==> config.mk <==
export PLATFORM = asap7
export DESIGN_NAME = hidden_layer_seq
export DESIGN_NICKNAME = d
export VERILOG_FILES = /design/src/rtl/hidden_layer_seq.sv
export SDC_FILE = /design/constraint.sdc
export NUM_CORES = 1
export LEC_CHECK = 0
export ABC_AREA = 1
export BUFFER_PORTS_ARGS = -buffer_cell BUFx4_ASAP7_75t_R
export CORE_ASPECT_RATIO = 1.1
export CORE_UTILIZATION = 35
export CORNER = BC
export DETAILED_ROUTE_END_ITERATION = 7
export HOLD_SLACK_MARGIN = 5.0
export PLACE_DENSITY_LB_ADDON = 0.08
export SYNTH_ARGS = -nofsm -noshare
export SYNTH_HDL_FRONTEND = slang
export SYNTH_SLANG_ARGS = --single-unit
==> constraint.sdc <==
# times in ps, capacitances in fF
create_clock -name clk -period 1550 [get_ports clk]
set_input_delay 0 -clock clk [delete_from_list [all_inputs] [get_ports clk]]
set_output_delay 0 -clock clk [all_outputs]
set_load 1 [all_outputs]
==> src/rtl/hidden_layer_seq.sv <==
// One fully connected layer evaluated on a single shared signed MAC.
// Walks input/weight memories, adds bias, applies a saturating ReLU, writes one result per neuron.
module hidden_layer_seq #(
    parameter int N_IN  = 10,
    parameter int N_OUT = 5,
    parameter int DW    = 10,
    parameter int FRAC  = 0,
    localparam int IAW  = (N_IN  > 1) ? $clog2(N_IN)  : 1,
    localparam int WAW  = $clog2(N_OUT * (N_IN + 1)),
    localparam int OAW  = (N_OUT > 1) ? $clog2(N_OUT) : 1
) (
    input  logic                 clk,
    input  logic                 rst_n,
    input  logic                 start,
    input  logic                 abort,
    output logic [IAW-1:0]       in_addr,
    input  logic signed [DW-1:0] in_data,
    output logic [WAW-1:0]       w_addr,
    input  logic signed [DW-1:0] w_data,
    output logic                 out_we,
    output logic [OAW-1:0]       out_addr,
    output logic [DW-1:0]        out_data,
    output logic                 busy,
    output logic                 done
);
    // state  | meaning
    // IDLE   | waiting for start
    // FETCH  | issue input/weight address i, accumulate product returned from issue i-1
    // DRAIN  | accumulate the bias word returned from the last issue
    // WRITE  | present activated result for neuron j
    // DONE   | one-cycle completion pulse
    typedef enum logic [2:0] {IDLE, FETCH, DRAIN, WRITE, DONE} state_t;

    localparam int CW   = $clog2(N_IN + 1);
    localparam int ACCW = 2 * DW + $clog2(N_IN + 1) + 1;
    localparam logic signed [ACCW-1:0] SMAX = ACCW'((2 ** (DW - 1)) - 1);
    localparam logic [DW-1:0]          OMAX = DW'((2 ** (DW - 1)) - 1);

    state_t                 state;
    logic [CW-1:0]          idx;
    logic [OAW-1:0]         neuron;
    logic signed [ACCW-1:0] acc;
    logic                   weReg;
    logic                   doneReg;

    logic signed [2*DW-1:0] prod;
    logic signed [ACCW-1:0] prodExt;
    logic signed [ACCW-1:0] biasExt;
    logic signed [ACCW-1:0] accWithBias;

    assign prod        = in_data * w_data;
    assign prodExt     = ACCW'(prod);
    assign biasExt     = ACCW'(w_data) <<< FRAC;
    assign accWithBias = acc + biasExt;

    // abort cancels a strobe that would otherwise be visible in the same cycle
    assign out_we = weReg & ~abort;
    assign done   = doneReg & ~abort;

    function automatic logic [DW-1:0] relu(input logic signed [ACCW-1:0] a);
        logic signed [ACCW-1:0] s;
        s = a >>> FRAC;
        if (s[ACCW-1])     relu = '0;
        else if (s > SMAX) relu = OMAX;
        else               relu = s[DW-1:0];
    endfunction

    always_ff @(posedge clk or negedge rst_n) begin
        if (!rst_n) begin
            state    <= IDLE;
            idx      <= '0;
            neuron   <= '0;
            acc      <= '0;
            weReg    <= 1'b0;
            doneReg  <= 1'b0;
            busy     <= 1'b0;
            in_addr  <= '0;
            w_addr   <= '0;
            out_addr <= '0;
            out_data <= '0;
        end else if (state != IDLE && abort) begin
            state   <= IDLE;
            busy    <= 1'b0;
            weReg   <= 1'b0;
            doneReg <= 1'b0;
        end else begin
            case (state)
                IDLE: begin
                    if (start && !abort) begin
                        state   <= FETCH;
                        busy    <= 1'b1;
                        idx     <= '0;
                        neuron  <= '0;
                        acc     <= '0;
                        in_addr <= '0;
                        w_addr  <= '0;
                    end
                end
                FETCH: begin
                    if (idx != '0) acc <= acc + prodExt;
                    if (idx == CW'(N_IN)) begin
                        state <= DRAIN;
                    end else begin
                        idx    <= idx + 1'b1;
                        w_addr <= w_addr + 1'b1;
                        // the bias issue keeps the last input address on the bus
                        if (idx < CW'(N_IN - 1)) in_addr <= IAW'(idx + 1'b1);
                    end
                end
                DRAIN: begin
                    acc      <= accWithBias;
                    out_data <= relu(accWithBias);
                    out_addr <= neuron;
                    weReg    <= 1'b1;
                    state    <= WRITE;
                end
                WRITE: begin
                    weReg   <= 1'b0;
                    acc     <= '0;
                    idx     <= '0;
                    in_addr <= '0;
                    if (neuron == OAW'(N_OUT - 1)) begin
                        doneReg <= 1'b1;
                        state   <= DONE;
                    end else begin
                        neuron <= neuron + 1'b1;
                        w_addr <= w_addr + 1'b1;
                        state  <= FETCH;
                    end
                end
                DONE: begin
                    doneReg <= 1'b0;
                    busy    <= 1'b0;
                    state   <= IDLE;
                end
                default: state <= IDLE;
            endcase
        end
    end
endmodule

==> asap7_excerpts/config.mk <==
# From asap7/config.mk (excerpt)
# A value set with ?= is a default, which the design's own settings replace.
export DONT_USE_CELLS          = *x1p*_ASAP7* *xp*_ASAP7*
export DONT_USE_CELLS          += SDF* ICG*
export IO_PLACER_H             ?= M4
export IO_PLACER_V             ?= M5
export MIN_ROUTING_LAYER       ?= M2
export MIN_CLK_ROUTING_LAYER   ?= M4
export MAX_ROUTING_LAYER       ?= M7
==> asap7_excerpts/tech.lef <==
# From asap7/lef/asap7_tech_1x_201209.lef (excerpt)
LAYER M2
  TYPE ROUTING ;
  DIRECTION HORIZONTAL ;
  WIDTH 0.018 ;
  PITCH 0.045 0.036 ;
END M2
LAYER M3
  TYPE ROUTING ;
  DIRECTION VERTICAL ;
  PITCH 0.036 ;
  WIDTH 0.018 ;
END M3
LAYER M4
  TYPE ROUTING ;
  DIRECTION HORIZONTAL ;
  PITCH 0.048 ;
  WIDTH 0.024 ;
END M4
LAYER M5
  TYPE ROUTING ;
  DIRECTION VERTICAL ;
  PITCH 0.048 ;
  WIDTH 0.024 ;
END M5
LAYER M6
  TYPE ROUTING ;
  DIRECTION HORIZONTAL ;
  PITCH 0.064 ;
  WIDTH 0.032 ;
END M6
LAYER M7
  TYPE ROUTING ;
  DIRECTION VERTICAL ;
  PITCH 0.064 ;
  WIDTH 0.032 ;
  TYPE ROUTING ;
  DIRECTION VERTICAL ;
END M7
# From asap7/lef/asap7sc7p5t_28_R_1x_220121a.lef (excerpt)
SITE asap7sc7p5t
  CLASS CORE ;
  SIZE 0.054 BY 0.270 ;
END asap7sc7p5t
==> asap7_excerpts/setRC.tcl <==
# From asap7/setRC.tcl (excerpt)
# kohm/um and fF/um, for estimates until the routed wires are extracted.
set_layer_rc -layer M2 -resistance 4.62311E-02 -capacitance 1.84542E-01
set_layer_rc -layer M3 -resistance 3.63251E-02 -capacitance 1.53955E-01
set_layer_rc -layer M4 -resistance 2.03083E-02 -capacitance 1.89434E-01
set_layer_rc -layer M5 -resistance 1.93005E-02 -capacitance 1.71593E-01
set_layer_rc -layer M6 -resistance 1.18619E-02 -capacitance 1.76146E-01
set_layer_rc -layer M7 -resistance 1.25311E-02 -capacitance 1.47030E-01
set_wire_rc -signal -resistance 3.23151E-02 -capacitance 1.73323E-01
set_wire_rc -clock -resistance 5.13971E-02 -capacitance 1.44549E-01
==> asap7_excerpts/cells.lib <==
/* An excerpt, not the whole library; the values are those that the flow read. Cells: for some kinds
   of gate, the type with the most instances after synthesis of the first run. Some cells of the
   worst setup path after layout of the first run are included. Some of that path's arcs have their
   delay table, with only the index points near the path's slews and loads. Of an arc's conditions,
   only those that set its delay on the path are kept. Units and nominal conditions, the same in
   each file, are given once. Other cells, attributes and tables are omitted. */
/* asap7/lib/NLDM/asap7sc7p5t_AO_RVT_FF_nldm_211120.lib.gz */
library (asap7sc7p5t_AO_RVT_FF_nldm_211120) {
  delay_model : table_lookup;
  capacitive_load_unit (1,ff);
  leakage_power_unit : "1pW";
  time_unit : "1ps";
  voltage_unit : "1V";
  nom_temperature : 0;
  nom_voltage : 0.77;
  operating_conditions (PVT_0P77V_0C) {
    process : 1;
    temperature : 0;
    voltage : 0.77;
  }
  lu_table_template (delay_template_7x7_x1) {
    variable_1 : input_net_transition;
    variable_2 : total_output_net_capacitance;
  }
  cell (AOI22x1_ASAP7_75t_R) {
    area : 0.1458;
    pin (Y) {
      direction : output;
      function : "(!A1 * !B1) + (!A1 * !B2) + (!A2 * !B1) + (!A2 * !B2)";
      max_capacitance : 46.08;
      timing () {
        related_pin : "A1";
        timing_sense : negative_unate;
        timing_type : combinational;
        when : "(A2 * !B1 * B2)";
        cell_rise (delay_template_7x7_x1) {
          index_1 ("10, 20");
          index_2 ("0.72, 1.44");
          values ( \
            "10.4653, 12.3534", \
            "13.2401, 15.4422" \
          );
        }
      }
    }
    pin (A1) {
      direction : input;
      capacitance : 1.19891;
    }
    pin (A2) {
      direction : input;
      capacitance : 1.33496;
    }
    pin (B1) {
      direction : input;
      capacitance : 1.10319;
    }
    pin (B2) {
      direction : input;
      capacitance : 1.24856;
    }
  }
}
/* asap7/lib/NLDM/asap7sc7p5t_INVBUF_RVT_FF_nldm_220122.lib.gz */
library (asap7sc7p5t_INVBUF_RVT_FF_nldm_211120) {
  lu_table_template (delay_template_7x7_x1) {
    variable_1 : input_net_transition;
    variable_2 : total_output_net_capacitance;
  }
  cell (BUFx4_ASAP7_75t_R) {
    area : 0.10206;
    pin (Y) {
      direction : output;
      function : "A";
      max_capacitance : 184.32;
      timing () {
        related_pin : "A";
        timing_sense : positive_unate;
        timing_type : combinational;
        cell_fall (delay_template_7x7_x1) {
          index_1 ("5, 10");
          index_2 ("11.52, 23.04, 46.08");
          values ( \
            "25.7711, 33.1743, 46.9534", \
            "27.3391, 34.754, 48.5328" \
          );
        }
      }
    }
    pin (A) {
      direction : input;
      capacitance : 0.581966;
    }
  }
  cell (INVx1_ASAP7_75t_R) {
    area : 0.04374;
    leakage_power () {
      value : 32.6162;
    }
    pin (Y) {
      direction : output;
      function : "!A";
      max_capacitance : 46.08;
    }
    pin (A) {
      direction : input;
      capacitance : 0.683716;
    }
  }
}
/* asap7/lib/NLDM/asap7sc7p5t_SIMPLE_RVT_FF_nldm_211120.lib.gz */
library (asap7sc7p5t_SIMPLE_RVT_FF_nldm_250407) {
  lu_table_template (delay_template_7x7) {
    variable_1 : input_net_transition;
    variable_2 : total_output_net_capacitance;
  }
  cell (AND2x2_ASAP7_75t_R) {
    area : 0.08748;
    cell_leakage_power : 91.3895;
    leakage_power () {
      value : 91.3895;
    }
    pin (Y) {
      direction : output;
      function : "(A * B)";
      max_capacitance : 92.16;
    }
    pin (A) {
      direction : input;
      capacitance : 0.565527;
    }
    pin (B) {
      direction : input;
      capacitance : 0.577011;
    }
  }
  cell (FAx1_ASAP7_75t_R) {
    area : 0.20412;
    cell_leakage_power : 145.43;
    leakage_power () {
      value : 145.43;
    }
    pin (CON) {
      direction : output;
      function : "(!A * !B) + (!A * !CI) + (!B * !CI)";
      max_capacitance : 46.08;
    }
    pin (SN) {
      direction : output;
      function : "(A * B * !CI) + (A * !B * CI) + (!A * B * CI) + (!A * !B * !CI)";
      max_capacitance : 46.08;
      timing () {
        related_pin : "CON";
        timing_sense : negative_unate;
        timing_type : combinational_fall;
        when : "(A * B * !CI)";
        cell_fall (delay_template_7x7) {
          index_1 ("20, 40, 80");
          index_2 ("0.72, 1.44");
          values ( \
            "10.9948, 13.9784", \
            "13.8285, 17.8343", \
            "17.2182, 22.5335" \
          );
        }
      }
    }
    pin (A) {
      direction : input;
      capacitance : 2.04328;
    }
    pin (B) {
      direction : input;
      capacitance : 2.24198;
    }
    pin (CI) {
      direction : input;
      capacitance : 1.65129;
    }
  }
  cell (XOR2x2_ASAP7_75t_R) {
    area : 0.16038;
    pin (Y) {
      direction : output;
      function : "(A * !B) + (!A * B)";
      max_capacitance : 92.16;
      timing () {
        related_pin : "A";
        timing_sense : positive_unate;
        timing_type : combinational;
        when : "!B";
        cell_fall (delay_template_7x7) {
          index_1 ("20, 40");
          index_2 ("1.44, 2.88, 5.76");
          values ( \
            "23.4707, 26.0325, 30.2648", \
            "28.8609, 31.5017, 35.8033" \
          );
        }
      }
    }
    pin (A) {
      direction : input;
      capacitance : 0.995826;
    }
    pin (B) {
      direction : input;
      capacitance : 1.08174;
    }
  }
}
After elaboration in Yosys (flattened, before gate mapping)
Index checks and enable logic that the tools add are counted.

operators by class
  add/sub/neg operators = 5
  multiply operators = 1
  order comparisons = 2
  eq/ne operators = 14
  multiplexer cells = 31
  bitwise operators = 4
  reduce and logical (&&, ||, !) cells = 21

operators with widths
  kind                                                                                count
  25-bit one-hot mux with 4 select lines                                              1
  25-bit two-way mux                                                                  2
  25-bit by 10-bit adder with 25-bit output                                           1
  25-bit by 20-bit adder with 25-bit output                                           1
  25-bit by 10-bit greater-than comparator with 1-bit output (second input constant)  1
  4-bit one-hot mux with 3 select lines                                               2
  10-bit by 10-bit multiplier with 20-bit output                                      1
  10-bit two-way mux                                                                  2
  3-bit two-way mux                                                                   6
  6-bit two-way mux                                                                   3
  6-bit one-hot mux with 3 select lines                                               1
  4-bit two-way mux                                                                   4
  3-bit nonzero test                                                                  5
  3-bit one-hot mux with 4 select lines                                               1
  4-bit AND reduction                                                                 3
  2-bit inequality test (second input constant)                                       5
  5-bit AND reduction                                                                 2
  3-bit inequality test (second input constant)                                       3
  2-bit AND reduction                                                                 4
  4-bit nonzero test                                                                  2
  6-bit by 1-bit adder with 6-bit output (second input constant)                      1
  3-bit by 2-bit equality test with 1-bit output (second input constant)              2
  3-bit equality test (second input constant)                                         2
  1-bit one-hot mux with 2 select lines                                               3
  other kinds (13)                                                                    20

word-level totals
  flip-flop bits (word level) = 61
  input port bits = 24
  output and inout bits = 26
  logic and storage cells = 89

Longest topological paths before layout
Gate-level depths: netlist of the first run.

  depth after elaboration = 5
  depth in mapped cells = 25
  depth with buffers taken out = 24

Worst setup path before layout of the first run
No wires, ideal clock.

  path kind = input-to-reg
  from = in w_data[3]
  to = reg acc[21]
  library setup time = 15.4 ps
  arrival time = 549.0 ps
  data required time = 1,534.6 ps
  setup slack = 985.6 ps
  stages on the path = 18
  buffers on the path = 1
  cells stage by stage = BUFx2 > XOR2x2 > AND2x2 > INVx1 > AND3x1 > FAx1 > FAx1 > FAx1 > INVx1 > FAx1 > XOR2x2 > AO21x1 > AO221x1 > AO21x1 > AO21x1 > AOI21x1 > OAI21x1 > AOI22x1

on the way
  cells in the longest elaborated chain, start to end = 4
  elaborated cells on any way between the ends = 5
  classes of those cells = add/sub: 2; mul: 1; mux: 2

RTL lines
  element                                         line  text
  start, declared                                 19    input logic signed [DW-1:0] w_data,
  10-bit by 10-bit multiplier with 20-bit output  51    assign prod = in_data * w_data;
  25-bit by 20-bit adder with 25-bit output       100   if (idx != '0) acc <= acc + prodExt;
  25-bit two-way mux                              100
  25-bit one-hot mux with 4 select lines *        87    case (state)
  end signal, assigned                            100
  end signal, assigned                            111   acc <= accWithBias;
  end, declared                                   42    logic signed [ACCW-1:0] acc;

Every way passes the cells marked *; elsewhere a longest branch is shown, timed or not. The select of a mux whose other input is x is not followed.
A chain may end at the register's enable or synchronous reset.

Worst setup path in the final report of the first run
Same ends and word-level chain as after synthesis.

The excerpt's cells in the synthesized netlist of the first run
cells by type
  library cell                   count  total area (um^2)
  INVx1                          258    11.285
  AND2x2                         128    11.197
  FAx1                           113    23.066
  XOR2x2                         85     13.632
  AOI22x1                        15     2.187
  types not in the excerpt (34)  609    79.082
  total                          1,208  140.449

Worst setup path after layout of the first run, arc by arc
Loads are pin plus wire capacitance. Wire resistance can move a delay away from a plain table lookup.

launch
  path kind = input-to-reg
  arrival at the input port = 0.0 ps

arcs
  library cell  pins       edges         wire delay to the input (ps)  slew at the input (ps)  load (fF)  arc delay (ps)  arrival at the output (ps)
  BUFx2         A -> Y     fall -> fall  0.0                           0.1                     0.63       10.5            10.6
  BUFx4         A -> Y     fall -> fall  0.0                           4.9                     13.25      24.2            34.9
  XOR2x2        A -> Y     fall -> fall  6.0                           30.6                    1.30       26.1            67.0
  AND2x2        A -> Y     fall -> fall  0.1                           8.6                     1.40       15.9            82.9
  INVx1         A -> Y     fall -> rise  0.1                           7.2                     0.72       5.8             88.8
  AND3x1        A -> Y     rise -> rise  0.1                           6.8                     2.68       22.8            111.7
  FAx1          CI -> SN   rise -> rise  0.2                           21.3                    11.43      153.0           264.9
  FAx1          A -> SN    rise -> fall  2.5                           235.7                   2.30       82.6            349.9
  FAx1          B -> CON   fall -> rise  0.1                           69.9                    0.78       30.4            380.4
  FAx1          CON -> SN  rise -> fall  0.0                           37.9                    0.76       13.8            394.2
  INVx1         A -> Y     fall -> rise  0.0                           26.4                    2.29       15.7            409.9
  FAx1          B -> SN    rise -> fall  0.1                           20.2                    2.39       51.1            461.1
  XOR2x2        B -> Y     fall -> fall  0.2                           51.0                    3.05       30.7            492.0
  AO21x1        A1 -> Y    fall -> fall  0.2                           13.5                    1.38       18.7            510.9
  AO221x1       B2 -> Y    fall -> fall  0.1                           10.6                    0.67       20.8            531.7
  AO21x1        B -> Y     fall -> fall  0.0                           8.4                     3.81       23.8            555.5
  AO21x1        A1 -> Y    fall -> fall  0.4                           22.7                    2.27       23.6            579.5
  AOI21x1       A2 -> Y    fall -> rise  0.1                           15.1                    1.45       11.7            591.3
  OAI21x1       B -> Y     rise -> fall  0.1                           28.6                    1.28       12.5            603.9
  AOI22x1       A1 -> Y    fall -> rise  0.1                           14.8                    0.70       11.7            615.7

end of the path
  arrival time = 615.8 ps
  data required time = 1,583.2 ps
  setup slack = 967.4 ps

==> results of run 1 <==
## layout by cell type, fill, tap and decap left out, types with 28 or more instances in the layout
cell type	count
DFFASRHQNx1	60
INVx1	258
OAI21x1	51
NOR2x1	84
BUFx4	57
AND2x2	128
FAx1	113
NAND2x1	94
AND3x1	38
XNOR2x2	28
TIEHIx1	60
AOI21x1	32
XOR2x2	85
AO21x1	67
## kinds of logic after synthesis
| group | Yosys count | share of synthesized area |
|---|---|---|
| AND/OR/NAND/NOR | 378 | 0.246 |
| XOR/XNOR | 122 | 0.140 |
| flip-flops | 60 | 0.162 |
| AO/OA/AOI/OAI | 219 | 0.172 |
| adder cells (fa/ha/maj) | 121 | 0.172 |
| buffers and inverters | 306 | 0.107 |
| other | 2 | 0.000623 |
## through the flow
stage | hold WS, ps | util
floorplan | -16.9 | -
global placement | 24.9 | 0.376
detailed placement | 24.8 | 0.376
CTS | 6.55 | 0.384
global route | 6.32 | 0.384
finish | 9.89 | 0.384
## flip-flops by register name (all words and copies together), names as in the netlist
register,count
in_addr,4
acc,25
weReg,1
neuron,3
out_addr,3
w_addr,6
state,3
out_data,9
busy,1
idx,4
doneReg,1
## tightest hold or removal path, stage by stage
cell and delay (ps):
BUFx2 10, BUFx4 18, INVx1 9, AO21x1 17, AND2x2 15
## final cells by class
cell class | instances | area share
Multi-Input combinational cell | 840 | 0.675
Clock buffer | 10 | 0.00758
Sequential cell | 60 | 0.150
Clock inverter | 6 | 0.00499
Tie cell | 61 | 0.0175
Inverter | 265 | 0.0769
Tap cell | 154 | 0.0295
Timing Repair Buffer | 62 | 0.0390
## timing repair
action / in CTS / in global routing
hold buffers: 13 / 0
endpoints found under the hold margin: 70 / 0
resized for setup: 0 / 0
## metal layers
metal  part of all wire  vias to the layer above  routed length (um)
M1                    -                     3552                   -
M2                 0.46                     5471                1350
M3                 0.48                      284                1390
M4                0.043                       33                 125
M5                0.017                        0                  51
M6                    0                        0                   0
M7                    0                        -                   0
## how the worst max path moves through the flow
stage | from | endpoint
4_1_cts | w_data[3] | acc[21]$_DFFE_PN0P_
3_3_place_gp | in_data[9] | acc[22]$_DFFE_PN0P_
2_1_floorplan | w_data[3] | acc[21]$_DFFE_PN0P_
5_1_grt | w_data[3] | acc[21]$_DFFE_PN0P_
6_report | w_data[3] | acc[21]$_DFFE_PN0P_
3_5_place_dp | in_data[9] | acc[21]$_DFFE_PN0P_
==> flow_summary.ini, run 1 <==
[critical_path]
endpoint_kind = flop
r2r_cells = 18
worstReg2RegEnd = acc[21]$_DFFE_PN0P_
path_delay_family = adder cells
r2r-start = acc[5]$_DFFE_PN0P_
path_max_fanout = 12
critPathMostFrequentCell = FAx1
critPathRequiredTime_ps = 1583
cpMaxStageDelayCell = FAx1
start_kind = input pin
worstPathArrival_ps = 616
crit_path_cell_trace = BUFx2 > BUFx4 > XOR2x2 > AND2x2 > INVx1 > AND3x1 > FAx1 > FAx1 > FAx1 > INVx1 > FAx1 > XOR2x2 > AO21x1 > AO221x1 > AO21x1 > AO21x1 > AOI21x1 > OAI21x1 > AOI22x1
crit_buf_inv = 4
cp.depth = 19
max_stage_delay_ps = 153
crit_type = in2reg
r2r_setup_slack_ps = 1017

[drt]
first_iter_violations = 188
viasPerCell = 6.41
vias = 9340
drc = 0
wl_per_cell_um = 2.00
routed_wl_um = 2920
drtPass1Iterations = 4
postRouteAntennaNets = 0

[synth]
ys_dominant_reg_cell = DFFASRHQNx1
synthCells = 1208
synth_area_leader_cell = FAx1
syn_area_per_cell_sq_um = 0.116
synth.distinct_cells = 39
yosys.area.top_type_share = 0.164
async_flop_share = 1.00
synthesis.area_sq_um = 140
post-synth-top-count-cell = INVx1
ys_top_cells_by_area = FAx1 16%, DFFASRHQNx1 16%, XOR2x2 9.7%
yosysWarnings = 1
yosys-top-cells-count = 258 x INVx1, 128 x AND2x2, 113 x FAx1
seq_area_frac_synth = 0.162
ys_ff_latch = 60

[timing]
timing.setup.tns_ps = 0
finalSetupViolations = 0
worst_pin_slew_ps = 236
maxSlewViolCount = 0
final_hold_viol_count = 0
post-route-period-util = 0.376
worst_slack_ps = 967
max_freq_ghz = 1.72
rsz0062_at_grt = no
timing.max_slew.rel_slack = 0.263
clock_skew_ps = 3.95
fin_crit_ps = 583

[final_layout]
finalNonFillerCells = 1458
fin_area_sq_um = 152
area_growth_pct = 8.26
insertedDiodeCount = 0
multiInputGateArea_sq_um = 103
n_fill_cell = 2126
layout-drive-gt1-share = 0.294
nets = 1436
seq_area_sq_um = 22.7

[global_route]
grtUsageTotal = 0.0755
grt_max_degree = 61
m4_usage = 0.0105
grt_pass1_vias = 8952
grtUsagem2 = 0.197
busiest_layer = M2
grt_pass1_wl_um = 4740
grt_use_m3 = 0.145
grt-ovfl-total = 0

[placed_design]
dpl_cell_area_sq_um = 149
dp_cells = 1429
dp_hpwl_um = 2450
pre_cts_ws_ps = 920
gp_congestion = 0.549
io_buffer_count = 48

[die]
die_x_um = 21.1
die_h_um = 23.0
io_pins = 50
row_count = 77
initial_utilization = 0.354
die_area_sq_um = 485
core_region_area_sq_um = 396

[cts]
clock_latency_ps = 49
clockBufferDepth = 2
clock_sinks = 60
cts_setup_buffers = 0
cts_buffers = 9
clk_pin_slew_worst_paths_ps = 17
cts_tree = built
cts_root_buf = BUFx4
htree_num_levels = 3

[outcome]
status = completed

[flow_run]
maxCapViolCount = 0

[min_path]
hp-class = in2reg
hold_path_end = state[2]$_DFFE_PN0P_
worstHoldStart = abort
hold_depth = 5
Power of run 1 is left out: the tool's default activity adds up to more than one toggle a clock period on the data nets, which glitch-free logic cannot reach.
==> run 2, diff against run 1 <==
Clock period 1550 ps to 495 ps, I/O delays scaled along.
==> run 2 against run 1 <==
  * First-iteration DRC count is 1.6% higher
  * Die area stayed put
  * Global-route usage is 0.11 points higher
  * Wire length is 1.8% higher
  * Critical path type is now reg2reg
  * Critical endpoint unchanged
  * Count of clock-buffer cells in the layout is 1 higher
  * Via count is 2.4% higher
  * Critical path depth is 1 lower
  * Design area is 3.7% higher
  * Sequential cell count stayed put
==> flow_summary.ini, run 2 (synthesis gave the netlist of run 1 again) <==
[outcome]
status = completed

[cts]
cts_resized = 0
clk_pin_slew_worst_paths_ps = 18
cts_root_buf = BUFx4
clock_sinks = 60
cts_tree = built
cts_buffers = 9
clock_latency_ps = 49
htree_num_levels = 3
clockBufferDepth = 2

[timing]
timing.max_slew.rel_slack = 0.346
fin_crit_ps = 470
holdWs_ps = 9.42
maxSlewViolCount = 0
post-route-period-util = 0.949
rsz0062_at_grt = no
max_freq_ghz = 2.13
clock_skew_ps = 3.47
final_hold_viol_count = 0
worst_pin_slew_ps = 209
finalSetupViolations = 0

[critical_path]
worstReg2RegEnd = acc[21]$_DFFE_PN0P_
crit_path_cell_trace = XOR2x2 > FAx1 > INVx1 > FAx1 > FAx1 > FAx1 > INVx1 > FAx1 > NOR2x1 > OA21x2 > AO21x1 > AOI21x1 > INVx1 > AO21x2 > AO21x1 > AOI21x1 > OAI21x1 > AOI22x1
endpoint_kind = flop
path_delay_family = adder cells
crit_buf_inv = 3
r2r_cells = 18
max_stage_delay_ps = 58
path_max_fanout = 3
r2r-start = acc[5]$_DFFE_PN0P_
cpMaxStageDelayCell = FAx1
crit_type = reg2reg
worstPathArrival_ps = 503
start_kind = flop
r2r_setup_slack_ps = 25
critPathMostFrequentCell = FAx1
critPathRequiredTime_ps = 528

[drt]
wl_m4_um = 132
drc = 0
wl_m3_um = 1530
vias = 9561
wirelength_m2_um = 1270
viasPerCell = 6.29
routed_wl_um = 2970
drtPass1Iterations = 4
first_iter_violations = 191
postRouteAntennaNets = 0
wl_per_cell_um = 1.95

[die]
io_pins = 50
core_region_area_sq_um = 396
initial_utilization = 0.354
die_x_um = 21.1
die_area_sq_um = 485
die_h_um = 23.0
row_count = 77

[final_layout]
regMostFlops = acc
area_growth_pct = 12.3
finalNonFillerCells = 1519
layout_common_cells = 257 x INVx1, 126 x AND2x2, 113 x FAx1
top_regs = acc x25, out_data x9, w_addr x6
largest_reg_flops = 25
layout_commonest_cell = INVx1
insertedDiodeCount = 0
n_fill_cell = 2196
nets = 1497
layout-drive-gt1-share = 0.327

[flow_run]
maxCapViolCount = 0

[min_path]
hold_path_end = state[0]$_DFFE_PN0P_
hold_depth = 5
worstHoldStart = abort
hp-class = in2reg

[global_route]
grt-ovfl-total = 0
grt_max_degree = 61
grtUsageTotal = 0.0766
grt_pass1_vias = 9255
grt_pass1_wl_um = 4820

[placed_design]
io_buffer_count = 48
dp_cells = 1490
gp_congestion = 0.556
dp_hpwl_um = 2550
## run 2: worst max path at each step
stage,startpoint,end,slack [ps],cells past startpoint
floorplan,w_data[3],acc[21]$_DFFE_PN0P_,-48,18
global placement,w_data[1],acc[21]$_DFFE_PN0P_,-20,18
detailed placement,w_data[1],acc[21]$_DFFE_PN0P_,-23,18
CTS,acc[5]$_DFFE_PN0P_,acc[21]$_DFFE_PN0P_,8,17
global route,acc[5]$_DFFE_PN0P_,acc[21]$_DFFE_PN0P_,0.7,18
finish,acc[5]$_DFFE_PN0P_,acc[21]$_DFFE_PN0P_,25,18
## run 2: what timing repair did
| item | CTS | global route |
|---|---|---|
| endpoints found under the setup margin | 0 | 6 |
| endpoints found under the hold margin | 68 | 0 |
| hold buffers | 10 | 0 |
| setup buffers | 0 | 3 |
## run 2: worst min-delay path: cells and delay by family
family / cells / cell delay (ps)
AO/OA/AOI/OAI: 1 / 6
buffers and inverters: 3 / 45
AND/OR/NAND/NOR: 1 / 19
## run 2: area by class of cell
type	count	area, sq um	share of cell area
timing repair buffer	123	11.6	0.0736
inverter	265	11.7	0.0742
clock inverter	5	0.423	0.00268
multi-input combinational	840	103	0.652
sequential	60	22.7	0.144
tie	61	2.67	0.0169
clock buffer	11	1.22	0.00776
tap	154	4.49	0.0285
## run 2: layer usage
layer	vias up	share of wire	GRT usage
M3	266	0.51	0.161
M7	-	0	0
M1	3675	-	-
M2	5592	0.43	0.186
M6	0	0	0
M5	0	0.012	0.0126
M4	28	0.044	0.0112
## run 2: per-stage QoR
step	setup slack, ps	cell area (sq um)	util	TNS (ps)
3_3_place_gp	-20.0	155	0.391	-59.0
5_1_grt	0.676	158	0.398	0
4_1_cts	8.50	157	0.397	0
6_report	25.0	158	0.398	0
3_5_place_dp	-23.1	155	0.391	-87.7
2_1_floorplan	-47.6	144	-	-274
Power of run 2 is left out for the same reason.
